## src/rtl/tag_arb_pkg.sv

```systemverilog
// Shared constants and types for the tag arbiter slice.
//   DEF_NUM_REQ / DEF_TAG_W / DEF_CNT_W : default requester count, tag width, counter width
//   tag_t     : one tag as exchanged with pmem_group
//   req_idx_t : requester index at the default requester count
package tag_arb_pkg;

  localparam int unsigned DEF_NUM_REQ = 4;
  localparam int unsigned DEF_TAG_W   = 10;
  localparam int unsigned DEF_CNT_W   = 16;

  typedef logic [DEF_TAG_W-1:0]            tag_t;
  typedef logic [$clog2(DEF_NUM_REQ)-1:0]  req_idx_t;

endpackage

```

## src/rtl/rr_pick.sv

```systemverilog
// Combinational round-robin priority picker.
//   req    : request vector
//   last   : index granted most recently; search starts at last+1
//   any    : at least one request present
//   winner : index of the first request found scanning last+1, last+2, ... mod NUM_REQ
//   grant  : one-hot form of winner (all-0 when no request)
module rr_pick #(
  parameter int unsigned NUM_REQ = 4
) (
  input  logic [NUM_REQ-1:0]         req,
  input  logic [$clog2(NUM_REQ)-1:0] last,
  output logic                       any,
  output logic [$clog2(NUM_REQ)-1:0] winner,
  output logic [NUM_REQ-1:0]         grant
);

  localparam int unsigned IDX_W = $clog2(NUM_REQ);

  // First hit at the smallest rotation offset wins; offset NUM_REQ revisits last itself.
  always_comb begin
    int unsigned idx;
    idx    = 0;
    any    = 1'b0;
    winner = '0;
    grant  = '0;
    for (int unsigned off = 1; off <= NUM_REQ; off++) begin
      idx = (32'(last) + off) % NUM_REQ;
      if (!any && req[IDX_W'(idx)]) begin
        any    = 1'b1;
        winner = IDX_W'(idx);
      end
    end
    if (any) begin
      grant = NUM_REQ'(1) << winner;
    end
  end

endmodule

```

## src/rtl/tag_arbiter.sv

```systemverilog
// Round-robin merge of NUM_REQ tag-request streams into the pmem_group tagin stream.
//   clock, reset       : rising-edge clock, asynchronous active-low reset
//   req_data/req_valid : per-requester tag offers (flattened, requester i at slice i)
//   req_ready          : combinational accept, one-hot on the winning requester
//   tagin_*            : registered output stage towards pmem_group
//   enable             : 0 blocks new grants; a held tag still drains
//   clear_counts       : synchronous clear of all issue counters
//   grant_id           : requester that supplied the tag in the output register
//   issue_count        : saturating per-requester accept counters (flattened)
module tag_arbiter
  import tag_arb_pkg::*;
#(
  parameter int unsigned NUM_REQ = DEF_NUM_REQ,
  parameter int unsigned TAG_W   = DEF_TAG_W,
  parameter int unsigned CNT_W   = DEF_CNT_W
) (
  input  logic                         clock,
  input  logic                         reset,
  input  logic [NUM_REQ*TAG_W-1:0]     req_data,
  input  logic [NUM_REQ-1:0]           req_valid,
  output logic [NUM_REQ-1:0]           req_ready,
  output logic [TAG_W-1:0]             tagin_data,
  output logic                         tagin_valid,
  input  logic                         tagin_ready,
  input  logic                         enable,
  input  logic                         clear_counts,
  output logic [$clog2(NUM_REQ)-1:0]   grant_id,
  output logic [NUM_REQ*CNT_W-1:0]     issue_count
);

  localparam int unsigned IDX_W = $clog2(NUM_REQ);

  logic                 pick_any;
  logic [IDX_W-1:0]     pick_idx;
  logic [NUM_REQ-1:0]   pick_grant;
  logic [IDX_W-1:0]     last_q;
  logic                 load_c;
  logic [TAG_W-1:0]     win_data_c;
  logic [CNT_W-1:0]     cnt_q [NUM_REQ];

  rr_pick #(
    .NUM_REQ (NUM_REQ)
  ) u_pick (
    .req    (req_valid),
    .last   (last_q),
    .any    (pick_any),
    .winner (pick_idx),
    .grant  (pick_grant)
  );

  // Output slot is free or emptying this cycle; reset term keeps req_ready low during reset.
  assign load_c    = reset & enable & pick_any & (~tagin_valid | tagin_ready);
  assign req_ready = load_c ? pick_grant : '0;

  // One-hot AND-OR mux of the winning requester's tag.
  always_comb begin
    win_data_c = '0;
    for (int unsigned i = 0; i < NUM_REQ; i++) begin
      if (pick_grant[i]) begin
        win_data_c = win_data_c | req_data[i*TAG_W +: TAG_W];
      end
    end
  end

  // Output register and round-robin pointer.
  always_ff @(posedge clock or negedge reset) begin
    if (!reset) begin
      tagin_valid <= 1'b0;
      tagin_data  <= '0;
      grant_id    <= '0;
      last_q      <= IDX_W'(NUM_REQ - 1);
    end else if (load_c) begin
      tagin_valid <= 1'b1;
      tagin_data  <= win_data_c;
      grant_id    <= pick_idx;
      last_q      <= pick_idx;
    end else if (tagin_ready) begin
      tagin_valid <= 1'b0;
    end
  end

  // Saturating issue counters; clear takes priority over a same-cycle accept.
  always_ff @(posedge clock or negedge reset) begin
    if (!reset) begin
      for (int unsigned i = 0; i < NUM_REQ; i++) begin
        cnt_q[i] <= '0;
      end
    end else begin
      for (int unsigned i = 0; i < NUM_REQ; i++) begin
        if (clear_counts) begin
          cnt_q[i] <= '0;
        end else if (load_c && pick_grant[i] && (cnt_q[i] != '1)) begin
          cnt_q[i] <= cnt_q[i] + CNT_W'(1);
        end
      end
    end
  end

  always_comb begin
    issue_count = '0;
    for (int unsigned i = 0; i < NUM_REQ; i++) begin
      issue_count[i*CNT_W +: CNT_W] = cnt_q[i];
    end
  end

endmodule
```

## config.mk

```make
export PLATFORM = ihp-sg13g2
export DESIGN_NAME = tag_arbiter
export DESIGN_NICKNAME = d
export VERILOG_FILES = /design/src/rtl/tag_arb_pkg.sv /design/src/rtl/rr_pick.sv /design/src/rtl/tag_arbiter.sv
export SDC_FILE = /design/constraint.sdc
export NUM_CORES = 1
export LEC_CHECK = 0
export BUFFER_PORTS_ARGS = -buffer_cell sg13g2_buf_4
export CORE_MARGIN = 20
export CORE_UTILIZATION = 58
export DETAILED_ROUTE_END_ITERATION = 8
export PLACE_DENSITY = 0.84
export SYNTH_ARGS = -nofsm -noshare
export SYNTH_HDL_FRONTEND = slang
export SYNTH_SLANG_ARGS = --single-unit
```

## constraint.sdc

```tcl
create_clock -name clock -period 3.1 [get_ports clock]
set_input_delay 0.31 -clock clock [delete_from_list [all_inputs] [get_ports clock]]
set_output_delay 0.31 -clock clock [all_outputs]
set_load 0.02 [all_outputs]
```

==> flow_metrics.tcl <==
set metrics [dict create \
    outcome "complete, but fails checks" \
    violations "fanout limit" \
    grt_max_degree 17 \
    dieArea_mm2 0.0252 \
    grt_pass1_wl_um 28500 \
    cts_sinks 79 \
    critPathRequiredTime_ns 2.79 \
    viasPerCell 6.44 \
    drv_slew 0 \
    worstMarginPinSlew_ns 0.795 \
    postCtsHoldBufs 0 \
    cp_max_fo 8 \
    cp_cell_sequence "nand2_1 > a21o_1 > a221oi_1 > buf_1 > nor2_1 > buf_4" \
    drv_cap 0 \
    final_antenna_net_count 0 \
    htreeDepth 4 \
    fin_tns_setup_ns 0 \
    track_usage_pct 9.72 \
    drt-total-wl_um 18200 \
    cts_root_buf "buf_4" \
    hp-class "in2reg" \
    crit_type "reg2out" \
    p_switching_mw 0.495 \
    crit_slowest_cell "a221oi_1" \
    avgSynthCellArea_um2 16.8 \
    yosysTopAreaCell "dfrbpq_1" \
    design_area_mm2 0.0104 \
    vias 4116 \
    netlist.area_leader.share_pct 47.3 \
    port_buffers 129 \
    critPathLaunchType "flip-flop" \
    area_delta_synth_final_pct 27.6 \
    dp_slack_ns 0.870 \
    p_sw_share_pct 19.4 \
    ys_seq_area_share_pct 47.3 \
    pin_count 130 \
    finalHoldViolations 0 \
    yosys-top-cells-count "dfrbpq_1 (79), nor2_1 (65), nand4_1 (34)" \
    die_y_um 159 \
    cpPeakStageDelay_ns 0.63 \
    n_tap_cell 0 \
    gp_congestion 0.608 \
    drc_errors 0 \
    wl_per_cell_um 28.5 \
    cts.path.max_buffers 2 \
    period_share_pct 73.1 \
    grt_overflow 0 \
    rr_startpoint "last_q[1]" \
    drt_iter0_drc 263 \
    dieWidth_um 159 \
    setup_viol 0 \
    fp.coreArea_mm2 0.0134 \
    power_frac_seq_pct 58.8 \
    crit_arrival_ns 1.95 \
    slew-limit-headroom_pct 68.3 \
    instances_no_fill 639 \
    insertion_delay_ns 0.33 \
    yosysMostFrequentCell "dfrbpq_1" \
    comb_power_share_pct 15.9 \
    cts.clk_slew.worst_paths_ns 0.03 \
    initial_core_util_pct 60.9 \
    yosys-top-cells-area "dfrbpq_1 (47%), nor2_1 (5.8%), nand4_1 (4.5%)" \
    grt_pass1_vias 4176 \
    netlist_instances 486 \
    vdd_ir_drop_max_uv 4650 \
    drtPass1Iterations 4 \
    synth_warnings 1 \
    fin_util_pct 77.7 \
    synth_flop_cell "dfrbpq_1" \
    endpoint_kind "primary output" \
    dpl-instance-area_mm2 0.0100 \
    crit_path_start "last_q[1]" \
    synth_nets 535 \
    total_leakage_power_nw 265 \
    fin_worst_skew_ns 0.00368 \
    cts_setup_buffers 0 \
    post_cts_resized 0 \
    period_minus_slack_ns 2.26 \
    numCtsBuffers 17 \
    rsz0062_at_grt "false" \
    p_total_mw 2.55 \
    whs_ns 0.139 \
    rows 30 \
    syn_area_mm2 0.00818 \
    worstHoldStart "clear_counts" \
    dp_hpwl_um 14700 \
    nets 689 \
    placed_cells 621 \
    drv_fanout 1 \
    fmax_mhz 442 \
    power_density_mw_per_mm2 245 \
    clkPwrFrac_pct 25.2 \
    cts_tree "done" \
    ys_types 32 \
    p_int_mw 2.06 \
    synth.ff_latch_count 79 \
    critPathBufInv 2 \
    antenna_cells 0 \
    antenna_found_initial 0 \
    worst_slack_ns 0.835 \
    crit_family "compound AO/OA/AOI/OAI gates" \
    drive_gt1_share_pct 23.3 \
]
## worst paths after layout
path | end | slack, ns | cells after the start
min in group asynchronous | issue_count[21] | 0.39 | 2
min | issue_count[21] | 0.14 | 2
max in group asynchronous | issue_count[42] | 1.70 | 6
max | req_ready[3] | 0.84 | 6
max reg2reg | issue_count[41] | 0.96 | 6
min reg2reg | issue_count[63] | 0.32 | 2
## per-layer routing
metal,vias to the layer above,GRT usage [%],wire [µm]
Metal5,-,0,0
Metal4,0,0.0893,472
Metal3,99,15.5,8370
Metal2,1919,24.3,9390
Metal1,2098,-,-
## flip-flops by register name (all words and copies together) (netlist names)
register     cells
issue_count     64
tagin_data      10
grant_id         2
last_q           2
tagin_valid      1
## worst reg2reg max path, stage by stage, from the launching register on
cell      delay (ns)
dfrbpq_1        0.27
nand2_1         0.11
a21o_1          0.13
a221oi_1        0.63
nand4_1         0.56
or3_1           0.24
a21oi_1         0.08
## power groups by stage
stage	registers (mW)	clock network (mW)	logic [mW]
CTS	1.50	0.654	0.408
global route	1.51	0.693	0.431
global placement	1.51	0	0.395
detailed placement	1.52	0	0.403
floorplan	1.54	0	0.191
finish	1.50	0.645	0.407
## layout make-up
cell class	count	area (µm²)
sequential	79	3870
inverter	16	87.1
clock inverter	1	5.44
clock buffer	17	392
multi-input combinational	355	3910
fill	566	3000
timing repair buffer	171	2180
## placed cells by master (no fill, tap or decap)
cell type,instances
nand4_1,34
nor3_1,12
nor4_1,19
a221oi_1,2
nand3_1,22
inv_1,17
and2_1,17
or3_1,3
buf_1,42
o21ai_1,13
nor4_2,2
nand3b_1,1
nor3_2,1
nor2_1,65
mux4_1,6
buf_4,130
or4_1,4
or2_1,1
a22oi_1,4
nand2b_1,3
a21o_1,3
xor2_1,21
buf_8,16
nand2_1,30
a21oi_1,19
dfrbpq_1,79
mux2_1,19
xnor2_1,19
and4_1,16
and3_1,5
nor2b_1,14
## cells by family (layout without fill, tap and decap cells)
group           count (synthesis)  after routing  share of synthesized area, %
mux                            25             25                          7.01
simple gates                  249            249                          28.8
buf+inv                        52            205                          4.90
xor+xnor                       40             40                          7.10
flops                          79             79                          47.3
compound gates                 41             41                          4.90
Power figures use the tool's default switching activity.
